File: config.mk
export PLATFORM = ihp-sg13g2
export DESIGN_NAME = vga_timing_pattern_gen
export DESIGN_NICKNAME = d
export VERILOG_FILES = /design/src/rtl/vga_pkg.sv /design/src/rtl/vga_timing_counter.sv /design/src/rtl/vga_timing_pattern_gen.sv
export SDC_FILE = /design/constraint.sdc
export NUM_CORES = 1
export LEC_CHECK = 0
export ABC_AREA = 1
export BUFFER_PORTS_ARGS = -buffer_cell sg13g2_buf_2
export CAP_MARGIN = 5
export CORE_UTILIZATION = 60
export DETAILED_ROUTE_END_ITERATION = 10
export GPL_ROUTABILITY_DRIVEN = 1
export PLACE_DENSITY = 0.85
export SLEW_MARGIN = 20
export SYNTH_ARGS = -nofsm -noshare
export SYNTH_HDL_FRONTEND = slang
export SYNTH_SLANG_ARGS = --single-unit
File: constraint.sdc
create_clock -name i_clk -period 3 [get_ports i_clk]
set_input_delay 0.15 -clock i_clk [delete_from_list [all_inputs] [get_ports i_clk]]
set_output_delay 0.15 -clock i_clk [all_outputs]
set_load 0.02 [all_outputs]
File: src/rtl/vga_pkg.sv
// Shared constants for the VGA timing and test-pattern generator:
// pattern codes, the colour-bar table and a 640x480@60 default timing set.
package vga_pkg;

    localparam logic [2:0] PAT_BLACK   = 3'd0;
    localparam logic [2:0] PAT_RED     = 3'd1;
    localparam logic [2:0] PAT_GREEN   = 3'd2;
    localparam logic [2:0] PAT_BLUE    = 3'd3;
    localparam logic [2:0] PAT_CHECKER = 3'd4;
    localparam logic [2:0] PAT_BARS    = 3'd5;
    localparam logic [2:0] PAT_BORDER  = 3'd6;
    localparam logic [2:0] PAT_RAMP    = 3'd7;

    localparam int NUM_BARS = 8;

    // Each entry is {R,G,B} on/off; index 0 is the leftmost bar (white).
    localparam logic [NUM_BARS-1:0][2:0] BAR_RGB = {
        3'b000,   // black
        3'b001,   // blue
        3'b100,   // red
        3'b101,   // magenta
        3'b010,   // green
        3'b011,   // cyan
        3'b110,   // yellow
        3'b111    // white
    };

    localparam int DEF_ACTIVE_COLS = 640;
    localparam int DEF_H_FRONT     = 16;
    localparam int DEF_H_SYNC      = 96;
    localparam int DEF_H_BACK      = 48;
    localparam int DEF_ACTIVE_ROWS = 480;
    localparam int DEF_V_FRONT     = 10;
    localparam int DEF_V_SYNC      = 2;
    localparam int DEF_V_BACK      = 33;

    // Counter width that stays at least one bit even for a range of 1.
    function automatic int min1_clog2(input int value);
        return (value > 1) ? $clog2(value) : 1;
    endfunction

endpackage

File: src/rtl/vga_timing_counter.sv
// Column/row raster counter with decoded active, sync and line/frame strobes.
// All decodes are combinational from the current counter state.
module vga_timing_counter
    import vga_pkg::*;
#(
    parameter int ACTIVE_COLS = DEF_ACTIVE_COLS,
    parameter int H_FRONT     = DEF_H_FRONT,
    parameter int H_SYNC      = DEF_H_SYNC,
    parameter int H_BACK      = DEF_H_BACK,
    parameter int ACTIVE_ROWS = DEF_ACTIVE_ROWS,
    parameter int V_FRONT     = DEF_V_FRONT,
    parameter int V_SYNC      = DEF_V_SYNC,
    parameter int V_BACK      = DEF_V_BACK,
    localparam int TOTAL_COLS = ACTIVE_COLS + H_FRONT + H_SYNC + H_BACK,
    localparam int TOTAL_ROWS = ACTIVE_ROWS + V_FRONT + V_SYNC + V_BACK,
    localparam int CW         = $clog2(TOTAL_COLS),
    localparam int RW         = $clog2(TOTAL_ROWS)
) (
    input  logic          i_clk,
    input  logic          i_rst_n,
    output logic [CW-1:0] o_col,
    output logic [RW-1:0] o_row,
    output logic          o_de,
    output logic          o_hsync_on,
    output logic          o_vsync_on,
    output logic          o_line_start,
    output logic          o_frame_start,
    output logic          o_line_end,
    output logic          o_frame_end
);

    localparam int HS_START = ACTIVE_COLS + H_FRONT;
    localparam int HS_STOP  = HS_START + H_SYNC;
    localparam int VS_START = ACTIVE_ROWS + V_FRONT;
    localparam int VS_STOP  = VS_START + V_SYNC;

    logic [CW-1:0] col_q;
    logic [RW-1:0] row_q;
    logic          last_col;
    logic          last_row;

    assign last_col = (col_q == CW'(TOTAL_COLS - 1));
    assign last_row = (row_q == RW'(TOTAL_ROWS - 1));

    always_ff @(posedge i_clk or negedge i_rst_n) begin
        if (!i_rst_n) begin
            col_q <= '0;
            row_q <= '0;
        end else if (last_col) begin
            col_q <= '0;
            row_q <= last_row ? '0 : row_q + RW'(1);
        end else begin
            col_q <= col_q + CW'(1);
        end
    end

    // Sync windows are half-open: [START, STOP).
    assign o_col         = col_q;
    assign o_row         = row_q;
    assign o_de          = (col_q < CW'(ACTIVE_COLS)) && (row_q < RW'(ACTIVE_ROWS));
    assign o_hsync_on    = (col_q >= CW'(HS_START)) && (col_q < CW'(HS_STOP));
    assign o_vsync_on    = (row_q >= RW'(VS_START)) && (row_q < RW'(VS_STOP));
    assign o_line_start  = (col_q == '0);
    assign o_frame_start = (col_q == '0) && (row_q == '0);
    assign o_line_end    = last_col;
    assign o_frame_end   = last_col && last_row;

endmodule

File: src/rtl/vga_timing_pattern_gen.sv
// Parametrised VGA timing generator with an 8-mode test pattern source.
// Pattern changes are synchronised and only take effect at frame boundaries.
module vga_timing_pattern_gen
    import vga_pkg::*;
#(
    parameter int VIDEO_WIDTH = 3,
    parameter int ACTIVE_COLS = DEF_ACTIVE_COLS,
    parameter int H_FRONT     = DEF_H_FRONT,
    parameter int H_SYNC      = DEF_H_SYNC,
    parameter int H_BACK      = DEF_H_BACK,
    parameter int ACTIVE_ROWS = DEF_ACTIVE_ROWS,
    parameter int V_FRONT     = DEF_V_FRONT,
    parameter int V_SYNC      = DEF_V_SYNC,
    parameter int V_BACK      = DEF_V_BACK,
    parameter bit HSYNC_POL   = 1'b0,
    parameter bit VSYNC_POL   = 1'b0,
    parameter int CHECK_LOG2  = 5,
    localparam int TOTAL_COLS = ACTIVE_COLS + H_FRONT + H_SYNC + H_BACK,
    localparam int TOTAL_ROWS = ACTIVE_ROWS + V_FRONT + V_SYNC + V_BACK,
    localparam int CW         = $clog2(TOTAL_COLS),
    localparam int RW         = $clog2(TOTAL_ROWS)
) (
    input  logic                   i_clk,
    input  logic                   i_rst_n,
    input  logic [2:0]             i_pattern,
    input  logic                   i_blank,
    output logic                   o_hsync,
    output logic                   o_vsync,
    output logic                   o_de,
    output logic                   o_frame_start,
    output logic                   o_line_start,
    output logic [CW-1:0]          o_col,
    output logic [RW-1:0]          o_row,
    output logic [VIDEO_WIDTH-1:0] o_red,
    output logic [VIDEO_WIDTH-1:0] o_green,
    output logic [VIDEO_WIDTH-1:0] o_blue
);

    localparam int BAR_W      = ACTIVE_COLS / NUM_BARS;
    localparam int BAR_CW     = min1_clog2(BAR_W);
    localparam int RAMP_SHIFT = $clog2(ACTIVE_COLS) - VIDEO_WIDTH;
    localparam logic [VIDEO_WIDTH-1:0] FULL = {VIDEO_WIDTH{1'b1}};

    if (H_FRONT < 1 || H_SYNC < 1 || H_BACK < 1 ||
        V_FRONT < 1 || V_SYNC < 1 || V_BACK < 1) begin : g_bad_porch
        $error("vga_timing_pattern_gen: porch and sync widths must be non-zero");
    end
    if (ACTIVE_COLS < 8 || (ACTIVE_COLS % 8) != 0 || ACTIVE_ROWS < 1) begin : g_bad_active
        $error("vga_timing_pattern_gen: ACTIVE_COLS must be a non-zero multiple of 8");
    end
    if (VIDEO_WIDTH < 1 || RAMP_SHIFT < 0) begin : g_bad_width
        $error("vga_timing_pattern_gen: VIDEO_WIDTH must be 1..clog2(ACTIVE_COLS)");
    end
    if (CHECK_LOG2 < 0 || CHECK_LOG2 >= CW || CHECK_LOG2 >= RW) begin : g_bad_check
        $error("vga_timing_pattern_gen: CHECK_LOG2 exceeds counter width");
    end

    logic [CW-1:0] col;
    logic [RW-1:0] row;
    logic          de;
    logic          hsync_on;
    logic          vsync_on;
    logic          line_start;
    logic          frame_start;
    logic          line_end;
    logic          frame_end;

    vga_timing_counter #(
        .ACTIVE_COLS (ACTIVE_COLS),
        .H_FRONT     (H_FRONT),
        .H_SYNC      (H_SYNC),
        .H_BACK      (H_BACK),
        .ACTIVE_ROWS (ACTIVE_ROWS),
        .V_FRONT     (V_FRONT),
        .V_SYNC      (V_SYNC),
        .V_BACK      (V_BACK)
    ) u_counter (
        .i_clk         (i_clk),
        .i_rst_n       (i_rst_n),
        .o_col         (col),
        .o_row         (row),
        .o_de          (de),
        .o_hsync_on    (hsync_on),
        .o_vsync_on    (vsync_on),
        .o_line_start  (line_start),
        .o_frame_start (frame_start),
        .o_line_end    (line_end),
        .o_frame_end   (frame_end)
    );

    logic [2:0] pat_meta;
    logic [2:0] pat_sync;
    logic [2:0] pat_q;

    // i_pattern may be asynchronous; pat_q only changes on the last pixel of a frame.
    always_ff @(posedge i_clk or negedge i_rst_n) begin
        if (!i_rst_n) begin
            pat_meta <= PAT_BLACK;
            pat_sync <= PAT_BLACK;
            pat_q    <= PAT_BLACK;
        end else begin
            pat_meta <= i_pattern;
            pat_sync <= pat_meta;
            if (frame_end) begin
                pat_q <= pat_sync;
            end
        end
    end

    logic [BAR_CW-1:0] bar_cnt_q;
    logic [2:0]        bar_idx_q;

    // Bar index tracks the column incrementally so no divider is needed.
    always_ff @(posedge i_clk or negedge i_rst_n) begin
        if (!i_rst_n) begin
            bar_cnt_q <= '0;
            bar_idx_q <= '0;
        end else if (line_end) begin
            bar_cnt_q <= '0;
            bar_idx_q <= '0;
        end else if (bar_cnt_q == BAR_CW'(BAR_W - 1)) begin
            bar_cnt_q <= '0;
            bar_idx_q <= bar_idx_q + 3'd1;
        end else begin
            bar_cnt_q <= bar_cnt_q + BAR_CW'(1);
        end
    end

    logic [2:0]             bar_rgb;
    logic [CW-1:0]          ramp_full;
    logic                   on_border;
    logic [VIDEO_WIDTH-1:0] red_d;
    logic [VIDEO_WIDTH-1:0] green_d;
    logic [VIDEO_WIDTH-1:0] blue_d;

    assign bar_rgb   = BAR_RGB[bar_idx_q];
    assign ramp_full = col >> RAMP_SHIFT;
    assign on_border = (col == '0) || (col == CW'(ACTIVE_COLS - 1)) ||
                       (row == '0) || (row == RW'(ACTIVE_ROWS - 1));

    always_comb begin
        red_d   = '0;
        green_d = '0;
        blue_d  = '0;
        case (pat_q)
            PAT_BLACK: begin
            end
            PAT_RED:   red_d   = FULL;
            PAT_GREEN: green_d = FULL;
            PAT_BLUE:  blue_d  = FULL;
            PAT_CHECKER: begin
                if (col[CHECK_LOG2] ^ row[CHECK_LOG2]) begin
                    red_d   = FULL;
                    green_d = FULL;
                    blue_d  = FULL;
                end
            end
            PAT_BARS: begin
                red_d   = {VIDEO_WIDTH{bar_rgb[2]}};
                green_d = {VIDEO_WIDTH{bar_rgb[1]}};
                blue_d  = {VIDEO_WIDTH{bar_rgb[0]}};
            end
            PAT_BORDER: begin
                if (on_border) begin
                    red_d   = FULL;
                    green_d = FULL;
                    blue_d  = FULL;
                end
            end
            PAT_RAMP: begin
                red_d   = ramp_full[VIDEO_WIDTH-1:0];
                green_d = ramp_full[VIDEO_WIDTH-1:0];
                blue_d  = ramp_full[VIDEO_WIDTH-1:0];
            end
            default: begin
            end
        endcase
        if (!de || i_blank) begin
            red_d   = '0;
            green_d = '0;
            blue_d  = '0;
        end
    end

    always_ff @(posedge i_clk or negedge i_rst_n) begin
        if (!i_rst_n) begin
            o_hsync       <= ~HSYNC_POL;
            o_vsync       <= ~VSYNC_POL;
            o_de          <= 1'b0;
            o_frame_start <= 1'b0;
            o_line_start  <= 1'b0;
            o_col         <= '0;
            o_row         <= '0;
            o_red         <= '0;
            o_green       <= '0;
            o_blue        <= '0;
        end else begin
            o_hsync       <= hsync_on ? HSYNC_POL : ~HSYNC_POL;
            o_vsync       <= vsync_on ? VSYNC_POL : ~VSYNC_POL;
            o_de          <= de;
            o_frame_start <= frame_start;
            o_line_start  <= line_start;
            o_col         <= col;
            o_row         <= row;
            o_red         <= red_d;
            o_green       <= green_d;
            o_blue        <= blue_d;
        end
    end

endmodule

==> out/results.tsv, run 1 <==
metric	value	unit
fmax	0.7156	GHz
final_area	6185	um^2
clock_sinks	73	
ys_types	22	
drive_gt1_share	19.48	%
fp.dieW	128.3	um
hpwl	5701	um
n_antenna_cell	0	
powerDensity	321.2	nW/um^2
min-delay-path-class	primary input to flip-flop	
slowest_delay	220	ps
intPower	1.718	mW
ant_nets	0	
yosys.area.top_type_share	68.51	%
grt_util_all_layers	6.860	%
rsz0062_at_grt	false	
cts_buffers	17	
io_pins	40	
synth_area	5220	um^2
grt_pass1_wl	12260	um
cts_resized	0	
first_pass_iters	4	
fin_ws	1603	ps
grt_max_degree	17	
fill_cells	358	
fin_crit_sh	46.58	%
skew	9.534	ps
grt_antenna_before_repair	0	
highest_layer	Metal4	
clockPowerShare	33.4	%
p_leak	180.0	nW
cts_max_level	4	
maxCapViolCount	0	
cp_top_family	simple AND/OR/NAND/NOR gates	
clk_latency	330	ps
cts_tree	done	
synth_area_leaders	dfrbpq_1, nor2_1, nand2_1	
wire_per_inst	21.73	um
slowest_stage	dfrbpq_1	
dr_wl_metal4	218	um
die_h	128.3	um
p_seq_share	65.5	%
ys_ff_latch	73	
syn_to_final_growth	18.49	%
gr-total-overflow	0	
final_common_cell	dfrbpq_1	
max_slew_margin	88.15	%
fin_total_pwr	1.987	mW
io_buffers	39	
place_area	5690	um^2
yosysWarnings	1	
setup.worst_path.class	flip-flop to flip-flop	
vias	2010	
cp_max_fo	8	
fin_setup_tns	0	ps
synth_cells	266	
dieArea	16450	um^2
postCtsSetupBuffers	0	
ys_seq_area_share	68.51	%
wl_metal2	4318	um
rows	24	
initial_core_util	62.11	%
grt_pass1_vias	2024	
synth.avg_cell_area	19.62	um^2
power_switching	0.2685	mW
worstSetupStartpointType	flip-flop	
gp_congestion	0.4585	
cp-end-kind	flip-flop	
outcome	finished, violations left	
nWellTaps	0	
path_buf_inv	3	
p_sw_share	13.52	%
route.metal3.wl	3047	um
cp_common_cell	nand2_2	
cts-root-buf	buf_4	
core	8404	um^2
crit_chain	nand2_2 -> nor3_2 -> nand2_2 -> inv_2 -> nand2_2 -> buf_1 -> nor2_2 -> buf_1 -> nand2_1 -> o21ai_1	
synth_nets	272	
nets	350	
worstPathArrival	1590	ps
hold_viol_final	0	
drt-total-wl	7584	um
crit_required	3190	ps
place_ws	1621	ps
min_period	1397	ps
drt_iter0_markers	153	
drv_fanout	1	
synth_top_area_cell	dfrbpq_1	
drc_errors	0	
vias_per_cell	5.759	
violations	fanout limit	
tightest_slew	297.1	ps
pwr-share-comb	1.1	%
maxSlewViolCount	0	
hold_buffers	3	
final_cell_mix	dfrbpq_1, buf_2, nor2_1	
irDropWorstVdd	0.003332	V
path_clk_slew	30	ps
clock_path_buffers	2	
finalSetupViolations	0	
## power groups by stage
stage / Clock [mW] / Combinational (mW) / Sequential (mW)
finish: 0.663 / 0.0227 / 1.30
global route: 0.717 / 0.0249 / 1.30
CTS: 0.675 / 0.0224 / 1.30
detailed placement: 0 / 0.0201 / 1.31
global placement: 0 / 0.0195 / 1.31
floorplan: 0 / 0.00302 / 1.31
## Yosys cell counts
library cell,instances
o21ai_1,8
nor2_2,3
and2_1,3
nor2_1,35
nand2_2,4
nand3_1,8
xor2_1,2
nor2b_2,1
nand2_1,32
inv_1,23
a21oi_1,8
nand3b_1,1
or4_1,1
inv_2,2
nor2b_1,22
nand2b_1,2
dfrbpq_1,73
nand4_1,1
nor3_2,2
nor3_1,24
nor4_1,3
xnor2_1,8
## per-layer routing
metal	GRT usage, %	vias to the layer above
Metal5	0	-
Metal4	0.08721	0
Metal3	10.08	42
Metal2	18.26	886
Metal1	-	1082
## worst reg2reg max path, delay by kind of cell, from the launching register on
family / cells / stage delay [ps]
DFF: 1 / 220
and+or+nand+nor: 6 / 610
buffers and inverters: 3 / 370
AOI/OAI and AO/OA: 1 / 60
## state kept, by name, indices dropped and copies added, names as in the netlist
| register | count |
|---|---|
| bar_cnt_q | 7 |
| bar_idx_q | 3 |
| o_blue | 3 |
| o_col | 10 |
| o_de | 1 |
| o_frame_start | 1 |
| o_green | 3 |
| o_hsync | 1 |
| o_line_start | 1 |
| o_red | 3 |
| o_row | 10 |
| o_vsync | 1 |
| pat_meta | 3 |
| pat_q | 3 |
| pat_sync | 3 |
| u_counter.o_col | 10 |
| u_counter.o_row | 10 |
## per-stage QoR
step | utilization [%] | std cells | hold WS (ps)
global placement | 67.70 | 321 | 185.2
detailed placement | 67.70 | 321 | 190.0
finish | 73.60 | 349 | 26.43
global route | 73.60 | 349 | 21.04
CTS | 73.40 | 348 | 16.34
floorplan | - | 266 | 182.2
## worst paths after layout
kind,cells after the start,to,start,slack (ps)
max,10,pat_q[0],u_counter.o_col[0],1600
min,3,o_green[0],i_blank,30
max reg2reg,10,pat_q[0],u_counter.o_col[0],1600
min reg2reg,0,pat_sync[0],pat_meta[0],200
max in group asynchronous,5,o_col[0],i_rst_n,1860
min in group asynchronous,2,pat_sync[1],i_rst_n,400
## logic make-up (layout without fill, tap and decap cells)
| group | after synthesis | after routing | synth area share [%] |
|---|---|---|---|
| simple gates | 142 | 142 | 23.25 |
| buf+inv | 25 | 108 | 2.676 |
| xor+xnor | 10 | 10 | 2.781 |
| flops | 73 | 73 | 68.51 |
| compound gates | 16 | 16 | 2.781 |
## cell type report
class                   count  area [um^2]  area share (%)
clock buffers              17        391.9           6.336
flip-flops and latches     73         3576           57.82
inverters                  25        139.7           2.259
clock inverters             7        38.10          0.6160
repair buffers             59        535.2           8.654
multi-input cells         168         1504           24.32
Note: power is estimated with default switching activity, not from simulation.
==> run 2, diff against run 1 <==
Settings changed: ABC_AREA 1 to 0, CORE_UTILIZATION 60 to 56, PLACE_DENSITY 0.85 to 0.8.
Clock period 3 ns to 1.3 ns, I/O delays scaled along.
==> run 2 against run 1 <==
  * The flow still finishes with violations (fanout limit)
  * Maximum frequency is 16% higher
  * Design area is 3.4% higher
  * Via count is 0.75% higher
  * First-iteration DRC count is 17% lower
  * Clock power is 130% higher
  * Sequential cell count stayed put
  * Final cell count stayed put
  * Total power is 130% higher
  * Non-clock buffer count is 23 higher
  * Critical endpoint unchanged
==> out/results.tsv, run 2 <==
metric	value	unit	change
vias	2025		+0.75%
synth_compound_area_share	5.537	%	+2.8 points
fin_total_pwr	4.564	mW	+130%
intPower	3.963	mW	+130%
dp_cells	321		unchanged
fill_cells	391		+9.2%
outcome	finished, violations left		
die_h	132.4	um	+3.2%
min-delay-start	i_blank		
drc_errors	0		unchanged
fmax	0.8332	GHz	+16%
synth_area_leaders	dfrbpq_1, xnor2_1, nand2_1		
n_antenna_cell	0		unchanged
synth_cells	251		-5.6%
drv_fanout	1		unchanged
synth_comb_area_leader	simple AND/OR/NAND/NOR gates		
grt_util_all_layers	6.758	%	-0.10 points
wire_per_inst	23.20	um	+6.8%
metal2_usage	18.89	%	+0.64 points
synthXorXnorAreaFrac	6.291	%	+3.5 points
gp_congestion	0.4493		-2.0%
cp-end-kind	flip-flop		
grt_antenna_before_repair	0		unchanged
violations	fanout limit		
drive_gt1_share	17.77	%	-1.7 points
grt_pass1_vias	2020		-0.20%
postCtsSetupBuffers	0		unchanged
cp-startpoint	u_counter.o_col[7]		
clk_latency	330	ps	about the same
synth.avg_cell_area	21.14	um^2	+7.7%
fp.dieW	132.4	um	+3.2%
synth_top_area_cell	dfrbpq_1		
use_metal3	9.358	%	-0.72 points
crit_chain	nand3b_1 -> nor4_2 -> buf_2 -> and2_1 -> mux2_1		
globalRoutemetal4Util	0	%	-0.087 points
synthMuxAreaShare	1.026	%	+1.0 points
synth_ff_type	dfrbpq_1		
ant_nets	0		unchanged
synth_area	5307	um^2	+1.7%
p_leak	217.8	nW	+21%
cts_tree	done		
cts_max_level	4		unchanged
hpwl	6173	um	+8.3%
fin_crit_sh	92.32	%	+46 points
tightest_slew	244.7	ps	-52.37 ps
power_switching	0.6013	mW	+120%
initial_core_util	57.92	%	-4.2 points
cts_buffers	17		unchanged
yosysMostFrequentCell	dfrbpq_1		
synth_nets	257		-5.5%
maxSlewViolCount	0		unchanged
pwr-share-comb	1.2	%	about the same
r2r_start	u_counter.o_col[7]		
hold_viol_final	0		unchanged
nWellTaps	0		unchanged
final_cell_mix	dfrbpq_1, buf_2, buf_1		
powerDensity	713.8	nW/um^2	+120%
rsz0062_at_grt	false		
yosys.area.top_type_share	67.39	%	-1.1 points
ys_top_cells_by_count	dfrbpq_1, nand2_1, nor2_1		
first_pass_iters	4		unchanged
busiest_layer	Metal2		
ys_types	27		+23%
final_common_cell	dfrbpq_1		
setup.worst_path.class	flip-flop to flip-flop		
clock_sinks	73		unchanged
drt-total-wl	8097	um	+6.8%
slowest_delay	220	ps	about the same
crit_required	1510	ps	-1680 ps
maxCapViolCount	0		unchanged
worstSetupStartpointType	flip-flop		
clockPowerShare	33.0	%	-0.4 points
yosysWarnings	1		unchanged
nets	350		unchanged
skew	4.182	ps	-5.352 ps
core	9163	um^2	+9.0%
gr-total-overflow	0		unchanged
io_buffers	39		unchanged
min_period	1200	ps	-197.2 ps
min-delay-path-class	primary input to flip-flop		
p_sw_share	13.18	%	-0.34 points
synth-simple-area-share	16.89	%	-6.4 points
max_slew_margin	90.24	%	+2.1 points
path_clk_slew	30	ps	about the same
grt_pass1_wl	13090	um	+6.8%
fin_setup_tns	0	ps	unchanged
cts-root-buf	buf_4		
final_area	6394	um^2	+3.4%
irDropWorstVdd	0.009057	V	+170%
finalSetupViolations	0		unchanged
place_ws	66.68	ps	-1555 ps
fin_cells	349		unchanged
dieArea	17520	um^2	+6.5%
slowest_stage	dfrbpq_1		
syn_to_final_growth	20.48	%	
p_seq_share	65.8	%	+0.3 points
ys_ff_latch	73		unchanged
clock_path_buffers	2		unchanged
io_pins	40		unchanged
fin_ws	99.82	ps	-1503 ps
cp_max_fo	8		unchanged
vias_per_cell	5.802		+0.75%
place_area	5895	um^2	+3.6%
rows	25		+4.2%
ys_seq_area_share	67.39	%	-1.1 points
grt_max_degree	17		unchanged
drt_iter0_markers	127		-17%
worstPathArrival	1410	ps	-180 ps
==> run 2: cell count changes after synthesis, sizes merged, moves of 13 or more <==
cell / before / now
nor2b: 23 / 1
nand2: 36 / 23
nor2: 38 / 19
nor3: 26 / 11
==> run 2: stage by stage <==
step,util (%),hold WS (ps)
floorplan,-,97.23
global placement,64.34,156.6
detailed placement,64.34,156.1
CTS,69.74,79.77
global route,69.78,108.2
finish,69.78,95.60
==> run 2: power by group through the flow <==
stage	sequential, mW	combinational [mW]	clock [mW]
finish	3.00	0.0535	1.51
global route	3.00	0.0591	1.63
CTS	3.00	0.0544	1.54
detailed placement	3.03	0.0470	0
global placement	3.03	0.0454	0
floorplan	3.03	0.00373	0
==> run 2: per-layer routing <==
metal / share of wire (%) / wire (um)
Metal2: 57 / 4636
Metal3: 41 / 3328
Metal4: 1.6 / 132
Metal5: 0 / 0
==> run 2: layout make-up <==
type                    instances  area, um^2  share of cell area (%)
clock buffers                  17       391.9                   6.129
clock inverters                 7       38.10                  0.5959
inverters                      17       92.53                   1.447
multi-input cells             153        1579                   24.69
flip-flops and latches         73        3576                   55.93
repair buffers                 82       716.7                   11.21
==> run 2: critical path, delay by kind of cell, from the launching register on <==
family | cells | cell delay [ps]
AND/OR/NAND/NOR | 3 | 530
flip-flops | 1 | 220
multiplexers | 1 | 180
buffers and inverters | 1 | 170
==> run 2: timing repair <==
item	4_1_cts	5_1_grt
endpoints found under the hold margin	5	0
endpoints found under the setup margin	0	12
resized for setup	0	2
hold buffers	4	0
==> run 2: final timing paths <==
kind	to	slack (ps)	depth (start not counted)
worst max register to register	pat_q[0]	100	5
worst min register to register	pat_sync[0]	190	0
worst max-delay path	pat_q[0]	100	5
min in group asynchronous	pat_sync[1]	330	2
max in group asynchronous	o_row[0]	520	4
worst min-delay path	o_red[2]	100	6
==> run 2: kinds of logic after synthesis <==
logic type,after synthesis
and+or+nand+nor,97
muxes,3
DFF,73
AOI/OAI and AO/OA,30
buffers and inverters,25
xor gates and xnor gates,23
